[src/rtl/fir_lowpass_16tap.sv]
// ----------------------------------------------------------------------------
// fir_lowpass_16tap
//   16-tap symmetric low-pass FIR for 16-bit signed samples. The filter takes
//   one sample per clock, has no handshake and a fixed 4-clock latency.
//   The structure is fully pipelined:
//     delay line -> symmetric pre-add -> multiply -> adder tree -> round/clip
//   Coefficients are fixed Q1.15 values. Their sum is 32768, so the DC gain
//   is exactly 1.0.
//
//   Build option:
//     FIR_SAT_EN  defined   : the output saturates to [-32768, 32767]
//                 undefined : the output wraps (keeps the low 16 bits of the
//                             rounded result); rounding is identical
// ----------------------------------------------------------------------------
module fir_lowpass_16tap #(
   parameter int DATA_W = 16,
   parameter int COEF_W = 16,
   parameter int NTAPS  = 16,
   parameter int ACC_W  = 36
) (
   input  logic                     clk,
   input  logic                     rst,
   input  logic signed [DATA_W-1:0] data_in,
   output logic signed [DATA_W-1:0] data_out
);

   localparam int HALF   = NTAPS / 2;
   localparam int PRE_W  = DATA_W + 1;        // pre-add of two samples
   localparam int PROD_W = PRE_W + COEF_W;    // signed product width
   localparam int FRAC_W = COEF_W - 1;        // Q1.15 fraction bits

   // +0.5 LSB of the output; adding it before the shift gives round-half-up.
   localparam logic signed [ACC_W-1:0] ROUND_HALF =
      {{(ACC_W-FRAC_W){1'b0}}, 1'b1, {(FRAC_W-1){1'b0}}};

   typedef logic signed [DATA_W-1:0] sample_t;
   typedef logic signed [COEF_W-1:0] coef_t;
   typedef logic signed [PRE_W-1:0]  pre_t;
   typedef logic signed [PROD_W-1:0] prod_t;
   typedef logic signed [ACC_W-1:0]  acc_t;

   // One half of the symmetric impulse response; h[NTAPS-1-i] == h[i].
   function automatic coef_t coef(input int idx);
      case (idx)
         0:       return -16'sd92;
         1:       return -16'sd210;
         2:       return -16'sd180;
         3:       return  16'sd360;
         4:       return  16'sd1480;
         5:       return  16'sd3400;
         6:       return  16'sd5200;
         7:       return  16'sd6426;
         default: return  16'sd0;
      endcase
   endfunction

   // ------------------------------------------------------------------------
   // Pipeline state
   // ------------------------------------------------------------------------
   sample_t x_q [NTAPS];
   sample_t x_d [NTAPS];
   pre_t    p_q [HALF];
   pre_t    p_d [HALF];
   prod_t   m_q [HALF];
   prod_t   m_d [HALF];
   acc_t    s_q;
   acc_t    s_d;
   sample_t y_q;
   sample_t y_d;

   acc_t    rounded;
   acc_t    r;

   // Stage 0: shift the new sample into the tapped delay line.
   // NOTE: every always_comb assigns all of its outputs unconditionally
   // before any branch, so no path can leave a value held (no latch).
   always_comb begin
      x_d[0] = data_in;
      for (int i = 1; i < NTAPS; i++) begin
         x_d[i] = x_q[i-1];
      end
   end

   // Stage 1: fold the symmetric taps. The add is one bit wider than a
   // sample, so -32768 + -32768 is representable and cannot wrap.
   always_comb begin
      for (int i = 0; i < HALF; i++) begin
         p_d[i] = $signed({x_q[i][DATA_W-1], x_q[i]})
                + $signed({x_q[NTAPS-1-i][DATA_W-1], x_q[NTAPS-1-i]});
      end
   end

   // Stage 2: scale each folded pair by its coefficient (signed x signed).
   always_comb begin
      for (int i = 0; i < HALF; i++) begin
         m_d[i] = PROD_W'(p_q[i]) * PROD_W'(coef(i));
      end
   end

   // Stage 3: sum the eight products at full accumulator width.
   always_comb begin
      s_d = '0;
      for (int i = 0; i < HALF; i++) begin
         s_d = s_d + ACC_W'(m_q[i]);
      end
   end

   // Stage 4: round half up, then saturate or wrap into the output width.
   always_comb begin
      rounded = s_q + ROUND_HALF;
      r       = rounded >>> FRAC_W;
`ifdef FIR_SAT_EN
      if (r > ACC_W'(32'sd32767)) begin
         y_d = sample_t'(16'sh7fff);
      end else if (r < ACC_W'(-32'sd32768)) begin
         y_d = sample_t'(16'sh8000);
      end else begin
         y_d = r[DATA_W-1:0];
      end
`else
      y_d = r[DATA_W-1:0];
`endif
   end

`ifndef FIR_SAT_EN
   // In wrap mode the bits above the output width are dropped on purpose.
   logic r_hi_unused;
   assign r_hi_unused = ^r[ACC_W-1:DATA_W];
`endif

   // Register every stage. A synchronous reset flushes all history.
   // NOTE: sequential state is written only with non-blocking assignments,
   // so every stage samples the values the previous stage held before this
   // edge.
   // NOTE: the delay line is an array, but it is still reset. A reset must
   // clear the filter history so that the output restarts from a zero past.
   always_ff @(posedge clk) begin
      if (rst) begin
         for (int i = 0; i < NTAPS; i++) begin
            x_q[i] <= '0;
         end
         for (int i = 0; i < HALF; i++) begin
            p_q[i] <= '0;
            m_q[i] <= '0;
         end
         s_q <= '0;
         y_q <= '0;
      end else begin
         for (int i = 0; i < NTAPS; i++) begin
            x_q[i] <= x_d[i];
         end
         for (int i = 0; i < HALF; i++) begin
            p_q[i] <= p_d[i];
            m_q[i] <= m_d[i];
         end
         s_q <= s_d;
         y_q <= y_d;
      end
   end

   assign data_out = y_q;

endmodule

[config.mk]
export PLATFORM = ihp-sg13g2
export DESIGN_NAME = fir_lowpass_16tap
export DESIGN_NICKNAME = d
export VERILOG_FILES = /design/src/rtl/fir_lowpass_16tap.sv
export SDC_FILE = /design/constraint.sdc
export NUM_CORES = 2
export LEC_CHECK = 0
export ABC_AREA = 1
export BUFFER_PORTS_ARGS = -buffer_cell sg13g2_buf_2
export CORE_MARGIN = 24
export CORE_UTILIZATION = 59
export CTS_BUF_LIST = sg13g2_buf_8
export DETAILED_ROUTE_END_ITERATION = 8
export HOLD_SLACK_MARGIN = 0.15
export PLACE_DENSITY = 0.8
export SYNTH_ARGS = -nofsm -noshare
export SYNTH_HDL_FRONTEND = slang
export SYNTH_SLANG_ARGS = --single-unit
[constraint.sdc]
create_clock -name clk -period 3 [get_ports clk]
set_input_delay 0 -clock clk [delete_from_list [all_inputs] [get_ports clk]]
set_output_delay 0 -clock clk [all_outputs]
set_load 0.1 [all_outputs]
[ihp-sg13g2_excerpts/config.mk]
# Some lines of ihp-sg13g2/config.mk
# A value set with ?= is a default, which the design's own settings replace.
export DONT_USE_CELLS += \
sg13g2_lgcp_1 \
sg13g2_sighold \
sg13g2_slgcp_1 \
sg13g2_dfrbp_2
export MIN_ROUTING_LAYER    ?= Metal2
export MAX_ROUTING_LAYER    ?= Metal5
[ihp-sg13g2_excerpts/tech.lef]
# Some lines of ihp-sg13g2/lef/sg13g2_tech.lef
LAYER Metal2
  TYPE ROUTING ;
  DIRECTION VERTICAL ;
  PITCH 0.48 ;
  WIDTH 0.20 ;
END Metal2
LAYER Metal3
  TYPE ROUTING ;
  DIRECTION HORIZONTAL ;
  PITCH 0.42 ;
  WIDTH 0.20 ;
END Metal3
LAYER Metal4
  TYPE ROUTING ;
  DIRECTION VERTICAL ;
  PITCH 0.48 ;
  WIDTH 0.20 ;
END Metal4
LAYER Metal5
  TYPE ROUTING ;
  DIRECTION HORIZONTAL ;
  PITCH 0.42 ;
  WIDTH 0.20 ;
END Metal5
# Some lines of ihp-sg13g2/lef/sg13g2_stdcell.lef
SITE CoreSite
  CLASS CORE ;
  SIZE 0.48 BY 3.78 ;
END CoreSite
[ihp-sg13g2_excerpts/setRC.tcl]
# Some lines of ihp-sg13g2/setRC.tcl
# Resistance in kohm and capacitance in pF, per um of wire. Final timing uses extracted values instead.
set_layer_rc -layer Metal2 -resistance 2.53519E-03 -capacitance 1.69121E-04
set_layer_rc -layer Metal3 -resistance 1.54329E-03 -capacitance 1.82832E-04
set_layer_rc -layer Metal4 -resistance 6.31424E-04 -capacitance 1.66454E-04
set_layer_rc -layer Metal5 -resistance 6.84051E-04 -capacitance 8.57431E-05
set_wire_rc -signal -resistance 2.07259E-03 -capacitance 1.73072E-04
set_wire_rc -clock -resistance 2.48603E-03 -capacitance 1.44812E-04
[ihp-sg13g2_excerpts/cells.lib]
/* Parts of the Liberty data used for synthesis and timing (excerpt, values as in the source). It
   holds, for a selection of cell families, the type with the most instances after synthesis. Some
   cells of the worst setup path after synthesis are included. Some of that path's arcs have their
   delay table, in full. The other tables are samples, cut to their first index points. Everything
   else is left out. */
/* ihp-sg13g2/lib/sg13g2_stdcell_typ_1p20V_25C.lib */
library (sg13g2_stdcell_typ_1p20V_25C) {
  delay_model : table_lookup;
  capacitive_load_unit (1,pf);
  leakage_power_unit : "1pW";
  time_unit : "1ns";
  voltage_unit : "1V";
  nom_temperature : 25;
  nom_voltage : 1.2;
  operating_conditions (sg13g2_stdcell_typ_1p20V_25C) {
    process : 1;
    temperature : 25;
    voltage : 1.2;
  }
  power_lut_template (POWER_7x7ds1) {
    variable_1 : input_transition_time;
    variable_2 : total_output_net_capacitance;
  }
  lu_table_template (TIMING_DELAY_7x7ds1) {
    variable_1 : input_net_transition;
    variable_2 : total_output_net_capacitance;
  }
  cell (sg13g2_dfrbpq_1) {
    area : 48.9888;
    pin (Q) {
      direction : "output";
      function : "IQ";
      max_capacitance : 0.3;
      timing () {
        related_pin : "CLK";
        timing_sense : non_unate;
        timing_type : rising_edge;
        cell_rise (TIMING_DELAY_7x7ds1) {
          index_1 ("0.0186, 0.0966, 0.174, 0.3294, 0.6408, 1.263, 2.5074");
          index_2 ("0.001, 0.0234, 0.039, 0.0648, 0.108, 0.18, 0.3");
          values ( \
            "0.156312, 0.221556, 0.264872, 0.336742, 0.456284, 0.655461, 0.98727", \
            "0.193883, 0.259702, 0.303134, 0.374646, 0.494267, 0.693571, 1.02603", \
            "0.219552, 0.28525, 0.328671, 0.400172, 0.519756, 0.718981, 1.05283", \
            "0.258003, 0.323679, 0.367198, 0.438686, 0.558207, 0.75734, 1.0894", \
            "0.313349, 0.378983, 0.422406, 0.494019, 0.613563, 0.812697, 1.14462", \
            "0.389671, 0.455303, 0.498808, 0.570266, 0.689911, 0.889149, 1.22102", \
            "0.492522, 0.55849, 0.601935, 0.673454, 0.793027, 0.992345, 1.32417" \
          );
        }
      }
    }
    pin (CLK) {
      direction : "input";
      capacitance : 0.00276968;
    }
    pin (D) {
      direction : "input";
      capacitance : 0.00141962;
    }
    pin (RESET_B) {
      direction : "input";
      capacitance : 0.00508666;
    }
    ff (IQ,IQN) {
      clear : "RESET_B'";
      clocked_on : "CLK";
      next_state : "D";
    }
  }
  cell (sg13g2_inv_1) {
    area : 5.4432;
    cell_leakage_power : 63.0032;
    pin (Y) {
      direction : "output";
      function : "!(A)";
      max_capacitance : 0.3;
    }
    pin (A) {
      direction : "input";
      capacitance : 0.00286745;
    }
  }
  cell (sg13g2_nand2_1) {
    area : 7.2576;
    cell_leakage_power : 81.2456;
    pin (Y) {
      direction : "output";
      function : "!(A*B)";
      max_capacitance : 0.3;
      internal_power () {
        related_pin : "B";
        rise_power (POWER_7x7ds1) {
          index_1 ("0.0186, 0.0966");
          index_2 ("0.001, 0.0234");
          values ( \
            "0.00191815, 0.00206323", \
            "0.00176814, 0.00192937" \
          );
        }
      }
    }
    pin (A) {
      direction : "input";
      capacitance : 0.00288593;
    }
    pin (B) {
      direction : "input";
      capacitance : 0.00297812;
    }
  }
  cell (sg13g2_nor2_1) {
    area : 7.2576;
    pin (Y) {
      direction : "output";
      function : "!(A+B)";
      max_capacitance : 0.3;
      timing () {
        related_pin : "B";
        timing_sense : negative_unate;
        timing_type : combinational;
        cell_rise (TIMING_DELAY_7x7ds1) {
          index_1 ("0.0186, 0.0966, 0.174, 0.3294, 0.6408, 1.263, 2.5074");
          index_2 ("0.001, 0.0234, 0.039, 0.0648, 0.108, 0.18, 0.3");
          values ( \
            "0.0354437, 0.167884, 0.257977, 0.406183, 0.654438, 1.06774, 1.75696", \
            "0.0583183, 0.203188, 0.293381, 0.442158, 0.690831, 1.10461, 1.79402", \
            "0.0706742, 0.236449, 0.327929, 0.476635, 0.725244, 1.14, 1.82824", \
            "0.0875366, 0.294866, 0.395804, 0.54924, 0.798443, 1.21217, 1.90141", \
            "0.110238, 0.382659, 0.507416, 0.682432, 0.944948, 1.36212, 2.05097", \
            "0.139966, 0.503209, 0.664244, 0.885028, 1.19355, 1.64636, 2.34522", \
            "0.178398, 0.659607, 0.878351, 1.16965, 1.5666, 2.11326, 2.89652" \
          );
        }
      }
    }
    pin (A) {
      direction : "input";
      capacitance : 0.00304068;
    }
    pin (B) {
      direction : "input";
      capacitance : 0.00291906;
    }
  }
  cell (sg13g2_xnor2_1) {
    area : 14.5152;
    cell_leakage_power : 194.767;
    pin (Y) {
      direction : "output";
      function : "!(A^B)";
      max_capacitance : 0.3;
      internal_power () {
        related_pin : "B";
        rise_power (POWER_7x7ds1) {
          index_1 ("0.0186, 0.0966");
          index_2 ("0.001, 0.0234");
          values ( \
            "0.00795466, 0.0079216", \
            "0.00761747, 0.00777512" \
          );
        }
      }
    }
    pin (A) {
      direction : "input";
      capacitance : 0.00562179;
    }
    pin (B) {
      direction : "input";
      capacitance : 0.00508831;
    }
  }
}
**Word-level counts from Yosys, hierarchy flattened**

Memories as Yosys holds them, arrays and structs flattened.
Index checks and enable logic that the tools add are counted.
Widths: inputs -> output; s select.

- Logic and storage cells: 96
- Memories kept: 3
- RAM bits: 648
- Register bits: 47
- Input port bits: 18
- Output and inout port bits: 16

Memories:

| name | words | width | rd ports | clocked after Yosys merged registers in | wr ports | RTL line | source |
|---|---|---|---|---|---|---|---|
| m_q | 8 | 32 | 8 | 0 | 8 | 64 | `prod_t m_q [HALF];` |
| x_q | 16 | 16 | 16 | 0 | 16 | 60 | `sample_t x_q [NTAPS];` |
| p_q | 8 | 17 | 8 | 0 | 8 | 62 | `pre_t p_q [HALF];` |

- $mul: 8
- Mux-type cells: 35
- $add $sub $neg: 16
- Bitwise gates (word level): 32

Operators by type and width:

| kind | count |
|---|---|
| $mux 16 | 16 |
| $mux 32 | 8 |
| $add 31x31->31 | 7 |
| $add 16x16->17 | 8 |
| $mux 17 | 8 |
| $mul 17x10->27 const B | 2 |
| $mul 17x7->24 const B | 2 |
| $or 1x1->1 | 32 |
| $add 31x16->31 const B | 1 |
| $mul 17x13->30 const B | 1 |
| $mul 17x9->26 const B | 1 |
| $mul 17x8->25 const B | 1 |
| $mul 17x6->23 const B | 1 |
| $mux 1 | 3 |

**Depth between registers and ports, before layout**

An unclocked memory read counts as a cell.

- Depth in word-level cells: 8
- Mapped depth: 46
- Depth with buffers taken out: 45

**Worst setup path before layout**

OpenSTA, ideal clock, no wires.

- Path kind: register to register
- From: mem p_q[1][51] in the netlist's numbering
- To: mem m_q[1][122] in the netlist's numbering
- Path slack: 0.128 ns
- Library setup time: 0.120 ns
- Clock period less this slack: 2.872 ns
- Stages on the path, launching flop included: 47
- Data arrival time: 2.752 ns
- Required time: 2.880 ns
- Buffers on the path: 2
- Cells stage by stage: dfrbpq_1 -> buf_16 -> xnor2_1 -> nand2_2 -> o21ai_1 -> buf_4 -> nand2_1 -> nand2_1 -> xor2_1 -> xor2_1 -> nor2b_2 -> nor2_2 -> nor2_2 -> nand2_2 -> o21ai_1 -> nand2_2 -> nand2_2 -> nand2_2 -> [... 11 more ...] -> nand2_2 -> nand2_2 -> inv_4 -> nand2_2 -> nand2_2 -> nand2_2 -> nand2_2 -> nand2_1 -> nand2_1 -> nand2_1 -> nand2_1 -> nand2_1 -> nand2_1 -> nand2_2 -> nand2_1 -> nand2_2 -> nand2_1 -> nor2_1

RTL lines:

| item | RTL line |
|---|---|
| start: declaration | 62 |
| end: declaration | 64 |

**Use of the excerpt's cells after synthesis**

Instances and area:

| library cell | count | area (µm²) |
|---|---|---|
| nand2_1 | 864 | 6270.6 |
| inv_1 | 671 | 3652.4 |
| xnor2_1 | 660 | 9580.0 |
| nor2_1 | 635 | 4608.6 |
| dfrbpq_1 | 623 | 30520.0 |
| other types (32) | 2978 | 30499.0 |
| total | 6431 | 85130.6 |

**Cell delays on the worst setup path before layout**

OpenSTA, ideal clock, no wires.

- Path kind: register to register
- Launch clock arrival: 0.0000 ns

Arc by arc:

| library cell | timing arc | transitions | slew at the input (ns) | fanout | load (pF) | arc delay (ns) |
|---|---|---|---|---|---|---|
| dfrbpq_1 | CLK -> Q | rise -> rise | 0.0000 | 1 | 0.0173 | 0.1948 |
| buf_16 | A -> X | rise -> rise | 0.0798 | 9 | 0.0340 | 0.0922 |
| xnor2_1 | B -> Y | rise -> rise | 0.0252 | 2 | 0.0087 | 0.0954 |
| nand2_2 | A -> Y | rise -> fall | 0.1017 | 1 | 0.0031 | 0.0551 |
| o21ai_1 | B1 -> Y | fall -> rise | 0.0377 | 1 | 0.0039 | 0.0426 |
| buf_4 | A -> X | rise -> rise | 0.0761 | 4 | 0.0161 | 0.1141 |
| nand2_1 | A -> Y | rise -> fall | 0.0357 | 1 | 0.0028 | 0.0432 |
| nand2_1 | A -> Y | fall -> rise | 0.0322 | 2 | 0.0084 | 0.0487 |
| xor2_1 | B -> X | rise -> rise | 0.0568 | 2 | 0.0082 | 0.1319 |
| xor2_1 | B -> X | rise -> rise | 0.0999 | 2 | 0.0081 | 0.1486 |
| nor2b_2 | A -> Y | rise -> fall | 0.0972 | 2 | 0.0085 | 0.0530 |
| nor2_2 | B -> Y | fall -> rise | 0.0354 | 2 | 0.0087 | 0.0601 |
| [... 23 more ...] | -- | -- | -- | -- | -- | -- |
| nand2_2 | A -> Y | rise -> fall | 0.0352 | 2 | 0.0083 | 0.0490 |
| nand2_1 | A -> Y | fall -> rise | 0.0456 | 1 | 0.0029 | 0.0361 |
| nand2_1 | A -> Y | rise -> fall | 0.0277 | 2 | 0.0079 | 0.0624 |
| nand2_1 | A -> Y | fall -> rise | 0.0577 | 1 | 0.0029 | 0.0397 |
| nand2_1 | A -> Y | rise -> fall | 0.0303 | 2 | 0.0079 | 0.0634 |
| nand2_1 | A -> Y | fall -> rise | 0.0611 | 1 | 0.0029 | 0.0407 |
| nand2_1 | A -> Y | rise -> fall | 0.0311 | 2 | 0.0086 | 0.0669 |
| nand2_2 | A -> Y | fall -> rise | 0.0649 | 2 | 0.0052 | 0.0389 |
| nand2_1 | A -> Y | rise -> fall | 0.0364 | 2 | 0.0083 | 0.0676 |
| nand2_2 | A -> Y | fall -> rise | 0.0615 | 2 | 0.0059 | 0.0392 |
| nand2_1 | A -> Y | rise -> fall | 0.0376 | 1 | 0.0028 | 0.0438 |
| nor2_1 | B -> Y | fall -> rise | 0.0325 | 1 | 0.0014 | 0.0420 |

- Data arrival time: 2.7521 ns
- Required time: 2.8799 ns
- Path slack: 0.1278 ns

==> impl_metrics.toml <==
[sta]
report.final.setup_viol = 40
tightest_slew_ns = 0.376
fin_crit_sh = 1.27
setup_slack_ns = -0.821
slew_headroom = 0.850
finalHoldViolCount = 0
rsz0062_at_grt = "true"
holdWs_ns = 0.286
period_needed_ns = 3.82
slew_violations = 0
drv_fanout = 1
fin_skew_ns = 0.0222
fmax_mhz = 262

[clocking]
insertion_delay_ns = 0.39
clockBufferDepth = 3
clk_pin_slew_ns = 0.03
cts_buffers = 96
clkSinkCount = 623
htree_levels = 4
clock-root-buffer = "buf_8"
cts_tree = "built"

[run_status]
status = "complete, but fails checks"
violations = "max-fanout violations, negative setup slack"

[final_layout]
layout.nets = 7934
final_area_um2 = 98400
diodes = 0
n_fill_cell = 6927
layout-drive-gt1-share = 0.0778
areaGrowthSynthToFinish_pct = 15.6

[synth]
syn_inst = 6431
synth-seq-cells = 623
synth.distinct_cells = 37
ys.flop_type = "dfrbpq_1"
syn_area_um2 = 85100
ys_warn_count = 1
avgSynthCellArea_um2 = 13.2
synth-seq-area-share = 0.359

[worst_setup_path]
path_delay_family = "buffers and inverters"
worstSetupEndpoint = "m_q[1][101]"
required_ns = 3.26
rr_worst_depth = 40
slowest_stage = "dfrbpq_2"
cp_num_buf_inv = 33
crit_arrival_ns = 4.08
crit_start = "p_q[1][53]"
slowest_delay_ns = 0.25
crit_path_end_kind = "flop"
r2r_slack_ns = -0.82
worstPathMaxFanout = 7
crit_type = "reg -> reg"
cpMostUsedCell = "buf_1"
r2r_end = "m_q[1][101]"
start_kind = "flop"
crit_cells = 40
rr_startpoint = "p_q[1][53]"

[placement]
gp_congestion = 0.484
dp_hpwl_mm = 127
dp_slack_ns = -0.149
port_buffers = 33
placed_cell_area_um2 = 90900

[global_route]
gr-usage-metal2 = 0.270
grt_antenna_before_repair = 1
grt_max_degree = 17
grt_pass1_wl_mm = 250
grt_util_all_layers = 0.111
busiest_layer = "Metal2"
globalRoute.totalOverflow = 0
use_metal4 = 0.00638
first_global_vias = 40600
metal3_usage = 0.178

[worst_hold_path]
hold_path.class = "reg -> reg"
hold_start = "x_q[12][0]"

[floorplanning]
fp.dieW_um = 428
dieArea_um2 = 183000
coreArea_um2 = 142000
rows = 99
tapCellCount = 0
start_util = 0.599
fp.dieH_um = 428
ios = 34

[pwr]
p_clk_frac = 0.215
internal-power_mw = 16.1
p_seq_frac = 0.562
combinationalPowerShare = 0.223
powerDensity_nw_per_um2 = 215
power_switching_mw = 5.05
p_leak_nw = 3230
vdd_drop_max_uv = 10300
power.share.switching = 0.239

[drt]
num_vias = 43500
wl_mm = 168
viasPerCell = 5.49
ant_nets = 0
wire_per_inst_um = 21.2
dr.first_iter.drc_count = 2549
first_pass_iters = 5
drc = 0

[flow_run]
drv_cap = 0
==> per-layer routing <==
layer   wire length, µm  part of all wire
Metal3            69500              0.41
Metal2            86400              0.51
Metal4            12100             0.072
Metal5              149           0.00089
==> cells in the final DEF, fill, tap and decap left out, drive strengths merged, types with 59 or more instances in the layout <==
master and count:
o21ai 359, nor2 664, buf 1067, nor3 131
a21o 59, dfrbpq 623, xor2 449, tiehi 623
nand3 105, or2 64, nor2b 574, nand2 922
and2 135, a21oi 542, inv 697, nand2b 162
xnor2 660
==> final cells by class <==
cell class | count | area [µm²] | area share
Inverter | 693 | 3940 | 0.0400
Timing Repair Buffer | 1005 | 7920 | 0.0804
Multi-Input combinational cell | 4874 | 49200 | 0.499
Clock inverter | 4 | 29.0 | 0.000295
Sequential cell | 623 | 30600 | 0.311
Clock buffer | 97 | 2290 | 0.0232
Tie cell | 623 | 4520 | 0.0459
==> power by group through the flow <==
stage          Sequential, mW  Combinational, mW  Clock [mW]
2_1_floorplan            12.1               3.40           0
3_3_place_gp             12.0               4.20           0
3_5_place_dp             12.0               4.35           0
4_1_cts                  11.9               4.50        4.58
5_1_grt                  11.9               5.18        4.89
6_report                 11.9               4.72        4.53
==> worst reg2reg max path, delay by kind of cell (launching register included) <==
| kind | cells | stage delay [ns] |
|---|---|---|
| xor gates and xnor gates | 2 | 0.28 |
| AOI/OAI and AO/OA | 1 | 0.07 |
| and+or+nand+nor | 4 | 0.44 |
| buffers and inverters | 33 | 2.65 |
| DFF | 1 | 0.25 |
==> what timing repair did <==
item / 4_1_cts / 5_1_grt
setup endpoints to repair: 35 / 114
gates resized for setup: 53 / 275
pin swaps: 65 / 243
hold buffers: 35 / 0
setup buffers: 225 / 337
endpoints found under the hold margin: 46 / 0
==> logic make-up after synthesis <==
logic type             synth area share
AND/OR/NAND/NOR                   0.267
XOR/XNOR                          0.189
AO/OA/AOI/OAI                     0.110
buffers and inverters            0.0752
flip-flops                        0.359
other                         0.0000853
==> cells in the mapped netlist, types with 58 or more instances <==
cell type    n  area (µm²)
nand2_1    864        6270
nand3_1    105         953
xor2_1     449        6520
o21ai_1    359        3260
and2_1     134        1220
nor2b_1    568        5150
a21o_1      59         749
xnor2_1    660        9580
a21oi_1    524        4750
nor3_1     131        1190
nand2b_1   153        1390
inv_1      671        3650
buf_1      171        1240
nand2_2     58         631
nor2_1     635        4610
dfrbpq_1   623       30500
==> metrics by stage <==
step | instances | power (mW) | setup TNS (ns) | util
6_report | 7919 | 21.1 | -7.33 | 0.693
5_1_grt | 7919 | 22.0 | -21.27 | 0.693
4_1_cts | 7677 | 21.0 | -0.260 | 0.673
3_5_place_dp | 7317 | 16.3 | -1.16 | 0.640
3_3_place_gp | 7317 | 16.2 | -0.0119 | 0.640
2_1_floorplan | 7053 | 15.5 | 0 | -
==> flip-flops by register name, summed over array words and instances (netlist names) <==
register  count
p_q         136
m_q         198
x_q         256
data_out     16
s_q          17
==> how the worst min path moves through the flow <==
stage,endpoint,slack (ns),cells past startpoint
after floorplan,x_q[0][0],0.09,1
after global placement,x_q[0][4],0.15,2
after detailed placement,x_q[0][2],0.15,2
after CTS,x_q[5][4],0.26,1
after global routing,x_q[4][7],0.29,1
final,x_q[13][0],0.29,1
(Power assumes the default switching activity.)
